--- src/rtl/sine_dds_gen.sv ---
// sine_dds_gen: DDS sine sample source for the waveform-shaping chain.
// A prescaler paces phase-accumulator ticks. Each tick captures the top
// eight phase bits plus an offset into stage 1. Stage 2 maps that phase
// through a folded quarter-wave LUT and presents it as a valid/ready
// output. A tick only fires when stage 1 can accept it, so samples are
// never dropped: backpressure stalls phase advance instead.
module sine_dds_gen #(
    parameter int PHASE_W = 24,
    parameter int DIV_W   = 16
) (
    input  logic               clk,
    input  logic               rst,
    input  logic               sync_clr,
    input  logic               enable,
    input  logic [DIV_W-1:0]   rate_div,
    input  logic [PHASE_W-1:0] freq_word,
    input  logic               load,
    input  logic [7:0]         phase_offset,
    output logic [7:0]         out_data,
    output logic               out_valid,
    input  logic               out_ready
);

    // Quarter-wave table: round(127 * sin(2*pi*k/256)) for k = 0..64.
    function automatic logic [7:0] quarter_sine(input logic [6:0] k);
        logic [7:0] q;
        case (k)
            7'd0:  q = 8'd0;   7'd1:  q = 8'd3;   7'd2:  q = 8'd6;   7'd3:  q = 8'd9;
            7'd4:  q = 8'd12;  7'd5:  q = 8'd16;  7'd6:  q = 8'd19;  7'd7:  q = 8'd22;
            7'd8:  q = 8'd25;  7'd9:  q = 8'd28;  7'd10: q = 8'd31;  7'd11: q = 8'd34;
            7'd12: q = 8'd37;  7'd13: q = 8'd40;  7'd14: q = 8'd43;  7'd15: q = 8'd46;
            7'd16: q = 8'd49;  7'd17: q = 8'd51;  7'd18: q = 8'd54;  7'd19: q = 8'd57;
            7'd20: q = 8'd60;  7'd21: q = 8'd63;  7'd22: q = 8'd65;  7'd23: q = 8'd68;
            7'd24: q = 8'd71;  7'd25: q = 8'd73;  7'd26: q = 8'd76;  7'd27: q = 8'd78;
            7'd28: q = 8'd81;  7'd29: q = 8'd83;  7'd30: q = 8'd85;  7'd31: q = 8'd88;
            7'd32: q = 8'd90;  7'd33: q = 8'd92;  7'd34: q = 8'd94;  7'd35: q = 8'd96;
            7'd36: q = 8'd98;  7'd37: q = 8'd100; 7'd38: q = 8'd102; 7'd39: q = 8'd104;
            7'd40: q = 8'd106; 7'd41: q = 8'd107; 7'd42: q = 8'd109; 7'd43: q = 8'd111;
            7'd44: q = 8'd112; 7'd45: q = 8'd113; 7'd46: q = 8'd115; 7'd47: q = 8'd116;
            7'd48: q = 8'd117; 7'd49: q = 8'd118; 7'd50: q = 8'd120; 7'd51: q = 8'd121;
            7'd52: q = 8'd122; 7'd53: q = 8'd122; 7'd54: q = 8'd123; 7'd55: q = 8'd124;
            7'd56: q = 8'd125; 7'd57: q = 8'd125; 7'd58: q = 8'd126; 7'd59: q = 8'd126;
            7'd60: q = 8'd126; 7'd61: q = 8'd127; 7'd62: q = 8'd127; 7'd63: q = 8'd127;
            7'd64: q = 8'd127;
            default: q = 8'd0;
        endcase
        return q;
    endfunction

    // Full-wave lookup built from the quarter table by quadrant folding.
    // The mirror index 64-i reaches entry 64 when i is 0, so the peak and
    // trough codes 255 and 1 are exact and the output never wraps.
    function automatic logic [7:0] sine_lookup(input logic [7:0] p);
        logic [6:0] fwd;
        logic [6:0] mir;
        logic [7:0] s;
        fwd = {1'b0, p[5:0]};
        mir = 7'd64 - {1'b0, p[5:0]};
        case (p[7:6])
            2'd0:    s = 8'd128 + quarter_sine(fwd);
            2'd1:    s = 8'd128 + quarter_sine(mir);
            2'd2:    s = 8'd128 - quarter_sine(fwd);
            2'd3:    s = 8'd128 - quarter_sine(mir);
            default: s = 8'd128;
        endcase
        return s;
    endfunction

    logic [PHASE_W-1:0] acc_r;
    logic [PHASE_W-1:0] freq_r;
    logic [DIV_W-1:0]   presc_r;
    logic [DIV_W-1:0]   presc_next_s;
    logic [7:0]         s1_p_r;
    logic               s1_valid_r;
    logic [7:0]         out_data_r;
    logic               out_valid_r;
    logic               s2_adv_s;
    logic               s1_accept_s;
    logic               tick_s;

    assign s2_adv_s    = !out_valid_r || out_ready;
    assign s1_accept_s = !s1_valid_r || s2_adv_s;
    assign tick_s      = enable && (presc_r == rate_div) && s1_accept_s;

    assign out_data  = out_data_r;
    assign out_valid = out_valid_r;

    // Prescaler next value: count up to rate_div, then wait there until the tick can fire.
    always_comb begin
        presc_next_s = presc_r;
        if (!enable) begin
            presc_next_s = presc_r;
        end else if (presc_r != rate_div) begin
            presc_next_s = presc_r + DIV_W'(1);
        end else if (tick_s) begin
            presc_next_s = '0;
        end else begin
            presc_next_s = presc_r;
        end
    end

    // Prescaler register.
    always_ff @(posedge clk or posedge rst) begin
        if (rst) begin
            presc_r <= '0;
        end else if (sync_clr) begin
            presc_r <= '0;
        end else begin
            presc_r <= presc_next_s;
        end
    end

    // Frequency word: changes only on load and survives sync_clr.
    always_ff @(posedge clk or posedge rst) begin
        if (rst) begin
            freq_r <= '0;
        end else if (sync_clr) begin
            freq_r <= freq_r;
        end else if (load) begin
            freq_r <= freq_word;
        end else begin
            freq_r <= freq_r;
        end
    end

    // Phase accumulator: advances once per tick with the current freq_r.
    always_ff @(posedge clk or posedge rst) begin
        if (rst) begin
            acc_r <= '0;
        end else if (sync_clr) begin
            acc_r <= '0;
        end else if (tick_s) begin
            acc_r <= acc_r + freq_r;
        end else begin
            acc_r <= acc_r;
        end
    end

    // Stage 1: capture the pre-update phase (plus offset) on each tick.
    always_ff @(posedge clk or posedge rst) begin
        if (rst) begin
            s1_p_r     <= 8'd0;
            s1_valid_r <= 1'b0;
        end else if (sync_clr) begin
            s1_p_r     <= 8'd0;
            s1_valid_r <= 1'b0;
        end else if (tick_s) begin
            s1_p_r     <= acc_r[PHASE_W-1 -: 8] + phase_offset;
            s1_valid_r <= 1'b1;
        end else if (s1_valid_r && s2_adv_s) begin
            s1_p_r     <= s1_p_r;
            s1_valid_r <= 1'b0;
        end else begin
            s1_p_r     <= s1_p_r;
            s1_valid_r <= s1_valid_r;
        end
    end

    // Stage 2: LUT output register, held stable while the consumer stalls.
    always_ff @(posedge clk or posedge rst) begin
        if (rst) begin
            out_data_r  <= 8'd128;
            out_valid_r <= 1'b0;
        end else if (sync_clr) begin
            out_data_r  <= 8'd128;
            out_valid_r <= 1'b0;
        end else if (s1_valid_r && s2_adv_s) begin
            out_data_r  <= sine_lookup(s1_p_r);
            out_valid_r <= 1'b1;
        end else if (out_valid_r && out_ready) begin
            out_data_r  <= out_data_r;
            out_valid_r <= 1'b0;
        end else begin
            out_data_r  <= out_data_r;
            out_valid_r <= out_valid_r;
        end
    end

endmodule

--- config.mk ---
export PLATFORM = asap7
export DESIGN_NAME = sine_dds_gen
export DESIGN_NICKNAME = d
export VERILOG_FILES = /design/src/rtl/sine_dds_gen.sv
export SDC_FILE = /design/constraint.sdc
export NUM_CORES = 1
export LEC_CHECK = 0
export ABC_CLOCK_PERIOD_IN_PS = 780
export BUFFER_PORTS_ARGS = -buffer_cell BUFx4_ASAP7_75t_R
export CORE_UTILIZATION = 60
export CORNER = TC
export CTS_CLUSTER_DIAMETER = 25
export CTS_CLUSTER_SIZE = 8
export DETAILED_ROUTE_END_ITERATION = 8
export GPL_TIMING_DRIVEN = 0
export MAX_ROUTING_LAYER = M5
export PLACE_DENSITY = 0.81
export SLEW_MARGIN = 20
export SYNTH_ARGS = -nofsm -noshare
export SYNTH_HDL_FRONTEND = slang
export SYNTH_SLANG_ARGS = --single-unit
--- constraint.sdc ---
# times in ps, capacitances in fF
create_clock -name clk -period 780 [get_ports clk]
set_clock_uncertainty 20 [all_clocks]
set_input_delay 117 -clock clk [delete_from_list [all_inputs] [get_ports clk]]
set_output_delay 117 -clock clk [all_outputs]
set_load 0.5 [all_outputs]
==> impl_metrics.toml, run 1 <==
[synth]
synthFlopType = "DFFASRHQNx1"
syn_avg_cell_area_um2 = 0.129
synth_compound_area_share_pct = 25.9
ys_ff_latch = 82
synth_comb_area_leader = "compound AO/OA/AOI/OAI gates"
yosys.area_share.simple_pct = 25.3
synth-async-reset-ratio_pct = 100
synth_fa_ha_area_share_pct = 3.71
synth_xor_area_share_pct = 9.55
yosysWarnings = 1
synthesis.area_um2 = 113
netlist_instances = 878
ys_types = 47
yosysSeqAreaShare_pct = 27.4

[die]
die_w_um = 15.7
core_area_um2 = 184
row_count = 50
start_util_pct = 61.4
ios = 63
die_area_um2 = 248
die_h_um = 15.7

[critical_path]
r2r_slack_ps = 276
cp.required_ps = 810
cp.arrival_ps = 535
critPathLaunchType = "register"
worstSetupEndpointType = "register"
slowest_stage = "DFFASRHQNx1"
path_class = "register to register"
reg2reg_depth = 14
cp_max_fo = 4
path_cells = "NOR2x1, FAx1, MAJx2, MAJx2, INVx1, FAx1, MAJx2, MAJx2, INVx1, AOI221x1, OA33x2, AND5x1, XNOR2x2, AND2x2"
path_common_cell = "MAJx2"
max_stage_delay_ps = 82

[cells_and_area]
fillCellCount = 1051
fin_nets = 1095
num_antenna_cells = 0
layout_common_cells = "DFFASRHQNx1 (82), TIEHIx1 (82), NAND2x1 (71), BUFx4 (69), OA21x2 (64)"
regArea_um2 = 31.1
areaGrowthSynthToFinish_pct = 13.4
multi_input_comb_area_um2 = 73.0
layout-drive-gt1-share_pct = 40.6

[global_routing]
grt_use_total_pct = 15.4
grt_pass1_wl_mm = 3.82
grt_pass1_vias = 7814
grt_start_max_net_pins = 38
overflow = 0

[clock_network]
cts_setup_buffers = 0
clock_sinks = 82
cts_resized = 0
clk_pin_slew_ps = 29
root_buffer = "BUFx4"
clk_latency_ps = 67
clockBufferDepth = 2
h-tree-depth = 3
cts_hold_buf = 0
cts_buffers = 9
cts_tree = "built"

[worst_hold_path]
whs_path_depth = 1
min_path_type = "register to register"

[power_and_ir_drop]
switching_power_mw = 0.0927
combPwrFrac_pct = 30.2
clockPowerShare_pct = 33.3
powerDensity_mw_per_mm2 = 1910
swShare_pct = 37.9
p_seq_share_pct = 36.5
p_int_mw = 0.152
p_leak_nw = 116
peakVddDrop_mv = 0.857

[placement]
portBuffers = 60
dp_hpwl_mm = 1.81
pre_cts_slack_ps = 265
gp_congestion = 0.646

[job]
drv_cap = 0

[timing]
period_share_pct = 64.7
setup_violations = 0
period_minus_slack_ps = 504
report.final.hold_viol_count = 0
maxSlewViolCount = 0
setup_slack_ps = 276
worstMarginPinSlew_ps = 76.1
rsz0062_at_grt = "false"
relSlewSlack_pct = 76.2
fmax_mhz = 1980
fin_setup_tns_ps = 0

[route]
ant_nets = 0
dr.first_iter.drc_count = 203
wl_mm = 2.37
wire_per_inst_um = 2.08
dr.pass1.iters = 4
drc = 0
vias = 8690
vias_per_cell = 7.64

[run_status]
outcome = "complete, no violations"
[per-layer routing]
metal,GRT usage [%],routed length [um]
M2,28.0,872
M3,25.0,1200
M4,1.96,244
M5,2.34,55
M6,-,0
M7,-,0
[cells in the mapped netlist (all sizes together), types with 24 or more instances]
cell type | number | area [um^2]
AND2 | 44 | 3.85
OAI21 | 30 | 3.50
BUF | 75 | 6.20
AND3 | 45 | 3.94
NOR2 | 30 | 2.62
DFFASRHQN | 82 | 31.1
OA211 | 28 | 3.27
XNOR2 | 45 | 7.28
AO21 | 56 | 4.90
OR3 | 51 | 4.46
INV | 66 | 2.95
OA21 | 64 | 6.53
OR2 | 24 | 2.10
NAND2 | 71 | 6.21
[logic make-up after synthesis]
logic type,after synthesis
fa+ha+maj,27
simple gates,314
xor+xnor,67
other cells,1
compound gates,246
flops,82
buf+inv,141
[worst paths after layout]
path | startpoint | end
setup / recovery | freq_r[0] | acc_r[23]
hold / removal | out_data[7] | out_data[7]
setup reg to reg | freq_r[0] | acc_r[23]
hold reg to reg | out_data[7] | out_data[7]
max in group asynchronous | rst | acc_r[10]
min in group asynchronous | rst | out_valid
[power by group through the flow]
| stage | combinational [mW] | sequential (mW) | clock [mW] |
|---|---|---|---|
| global placement | 0.0718 | 0.0921 | 0 |
| floorplan | 0.0592 | 0.0916 | 0 |
| global route | 0.0774 | 0.0896 | 0.0863 |
| CTS | 0.0737 | 0.0894 | 0.0821 |
| finish | 0.0740 | 0.0893 | 0.0815 |
| detailed placement | 0.0735 | 0.0921 | 0 |
[sequential cells by signal, indices dropped and copies added, names as in the netlist]
name        flops
freq_r         24
out_valid       1
s1_p_r          8
presc_r        16
s1_valid_r      1
acc_r          24
out_data        8
[final cells by class]
type | count | share of cell area (%)
multi-input combinational | 654 | 56.8
sequential | 82 | 24.2
timing repair buffer | 62 | 5.27
buffer | 75 | 4.82
tie | 82 | 2.79
inverter | 66 | 2.32
tap | 100 | 2.27
clock buffer | 10 | 0.874
clock inverter | 6 | 0.613
[metrics by stage]
step	area (um^2)	total power [mW]	hold slack, ps	instances	utilization [%]
finish	128	0.245	37.0	1137	69.6
global route	128	0.253	38.3	1137	69.6
CTS	128	0.245	36.9	1137	69.6
detailed placement	127	0.166	37.9	1121	68.6
global placement	126	0.164	37.1	1119	68.2
floorplan	117	0.151	35.3	959	-
[worst max-delay path, delay by kind of cell, from the launching register on]
| kind | cells | cell delay, ps |
|---|---|---|
| AO/OA/AOI/OAI | 2 | 72 |
| XOR/XNOR | 1 | 28 |
| adder cells (fa/ha/maj) | 6 | 188 |
| buffers and inverters | 2 | 30 |
| flip-flops | 1 | 82 |
| AND/OR/NAND/NOR | 3 | 67 |
Power figures use the tool's default switching activity.
==> run 2, diff against run 1 <==
--- a/config.mk
+++ b/config.mk
@@ -5,16 +5,16 @@
 export SDC_FILE = /design/constraint.sdc
 export NUM_CORES = 1
 export LEC_CHECK = 0
-export ABC_CLOCK_PERIOD_IN_PS = 780
+export ABC_CLOCK_PERIOD_IN_PS = 460
 export BUFFER_PORTS_ARGS = -buffer_cell BUFx4_ASAP7_75t_R
-export CORE_UTILIZATION = 60
+export CORE_UTILIZATION = 56
 export CORNER = TC
 export CTS_CLUSTER_DIAMETER = 25
 export CTS_CLUSTER_SIZE = 8
 export DETAILED_ROUTE_END_ITERATION = 8
 export GPL_TIMING_DRIVEN = 0
 export MAX_ROUTING_LAYER = M5
-export PLACE_DENSITY = 0.81
+export PLACE_DENSITY = 0.8
 export SLEW_MARGIN = 20
 export SYNTH_ARGS = -nofsm -noshare
 export SYNTH_HDL_FRONTEND = slang
==> constraint.sdc (replaced) <==
# times in ps, capacitances in fF
create_clock -name clk -period 460 [get_ports clk]
set_clock_uncertainty 20 [all_clocks]
set_input_delay 69 -clock clk [delete_from_list [all_inputs] [get_ports clk]]
set_output_delay 69 -clock clk [all_outputs]
set_load 0.5 [all_outputs]
==> run 2 against run 1 <==
Against the previous run:
- cell area is 0.77% higher
- via count decreased by 1.4%
- critical endpoint unchanged
- the flow now finishes with violations (setup timing)
- sequential power grew 69%
- worst setup slack got worse by 290 ps
- power up 73%
==> impl_metrics.toml, run 2 (synthesized netlist as in run 1, its figures left out) <==
[die]
core_area_um2 = 199
ios = 63
die_h_um = 16.2
row_count = 52
die_area_um2 = 263
start_util_pct = 57.0
die_w_um = 16.2

[route]
vias = 8564
wl_mm = 2.37
ant_nets = 0
drc = 0
dr.pass1.iters = 4
dr.first_iter.drc_count = 166
vias_per_cell = 7.45
wire_per_inst_um = 2.06

[critical_path]
cp.required_ps = 489
cp_max_fo = 3
path_buf_inv = 2
cp_top_family = "adder cells"
path_common_cell = "MAJx2"
cp.arrival_ps = 504
slowest_stage = "DFFASRHQNx1"
path_class = "register to register"
worstSetupEndpointType = "register"
max_stage_delay_ps = 71
critPathLaunchType = "register"
path_cells = "NOR2x1, FAx1, MAJx2, MAJx2, INVx2, FAx1, MAJx2, MAJx2, INVx2, AOI221x1, OA33x2, AND5x1, XNOR2x2, AND2x2"

[cells_and_area]
num_antenna_cells = 0
fin_nets = 1103
fillCellCount = 1086
areaGrowthSynthToFinish_pct = 14.3
final_cells = 1149
layout_common_cells = "DFFASRHQNx1 (82), TIEHIx1 (82), NAND2x1 (71), BUFx4 (69), OA21x2 (64)"
layout-drive-gt1-share_pct = 41.4
reg_top3 = "acc_r (24), freq_r (24), presc_r (16)"

[timing]
rsz0062_at_grt = "true"
period_share_pct = 103
report.final.hold_viol_count = 0
whs_ps = 7.75
period_minus_slack_ps = 474
relSlewSlack_pct = 76.2
worstMarginPinSlew_ps = 76.0
maxSlewViolCount = 0
setup_violations = 2
setup_slack_ps = -14.5
fmax_mhz = 2110

[placement]
gp_congestion = 0.628
dp_cells = 1125
pre_cts_slack_ps = -31.6
portBuffers = 60
dp_hpwl_mm = 1.80

[power_and_ir_drop]
finalPower_mw = 0.423
powerDensity_mw_per_mm2 = 3270
peakVddDrop_mv = 1.26
p_leak_nw = 118

[run_status]
outcome = "finished, violations left"
violations = "setup timing"

[job]
drv_cap = 0

[clock_network]
clock_sinks = 82
clk_pin_slew_ps = 28
root_buffer = "BUFx4"
cts_buffers = 9
h-tree-depth = 3
cts_tree = "built"
clk_latency_ps = 67
clockBufferDepth = 2

[global_routing]
overflow = 0
grt_use_total_pct = 14.4
grt_start_max_net_pins = 38
grt_pass1_vias = 7696
grt_pass1_wl_mm = 3.81

[worst_hold_path]
min_path_type = "input pin to register"
## run 2: path summary, 6_finish.rpt
kind / start / end / slack (ps) / cells past startpoint
worst min register to register: out_data[7] / out_data[7] / 36 / 1
worst max-delay path: freq_r[0] / acc_r[23] / -14 / 14
worst min-delay path: freq_word[19] / freq_r[19] / 8 / 2
worst max register to register: freq_r[0] / acc_r[23] / -14 / 14
max in group asynchronous: rst / acc_r[10] / 339 / 4
min in group asynchronous: rst / out_data[1] / 10 / 3
## run 2: worst register-to-register path, delay by kind of cell (launching register included)
family / cells / stage delay [ps]
flip-flops: 1 / 71
XOR/XNOR: 1 / 28
AO/OA/AOI/OAI: 2 / 72
adder cells (fa/ha/maj): 6 / 179
buffers and inverters: 2 / 22
AND/OR/NAND/NOR: 3 / 66
## run 2: repair_timing
item	CTS	global route
resized for setup	5	2
hold buffers	1	0
pin swaps	8	5
endpoints found under the hold margin	12	0
cloned	0	0
endpoints found under the setup margin	4	3
setup buffers	6	1
## run 2: per-stage QoR
| stage | cell area [um^2] | utilization, % | setup TNS (ps) |
|---|---|---|---|
| after floorplan | 117 | - | -2.06 |
| after detailed placement | 127 | 63.8 | -74.8 |
| after global placement | 126 | 63.4 | -118 |
| final | 129 | 65.2 | -23.7 |
| after CTS | 129 | 65.1 | -15.4 |
| after global routing | 129 | 65.2 | -61.7 |
## run 2: layout make-up
class	count	area (um^2)	share of cell area [%]
multi-input combinational	654	73.1	56.5
sequential	82	31.1	24.0
timing repair buffer	70	7.45	5.76
buffer	75	6.28	4.85
tie	82	3.59	2.77
inverter	66	3.05	2.35
tap	104	3.03	2.34
clock buffer	12	1.50	1.16
clock inverter	4	0.379	0.293
## run 2: per-layer routing
metal | wire (um) | track usage [%] | vias to the layer above | share of wire [%]
M5 | 45 | 2.08 | 0 | 1.9
M3 | 1200 | 23.0 | 511 | 50
M2 | 864 | 26.8 | 4706 | 36
M6 | 0 | - | 0 | 0
M1 | - | - | 3304 | -
M7 | 0 | - | - | 0
M4 | 263 | 1.82 | 43 | 11
## run 2: power by group
group	total [mW]	internal [mW]	switching, mW
Clock	0.146	0.0655	0.0801
Sequential	0.151	0.145	0.00640
Combinational	0.126	0.0615	0.0648
Total	0.423	0.272	0.151
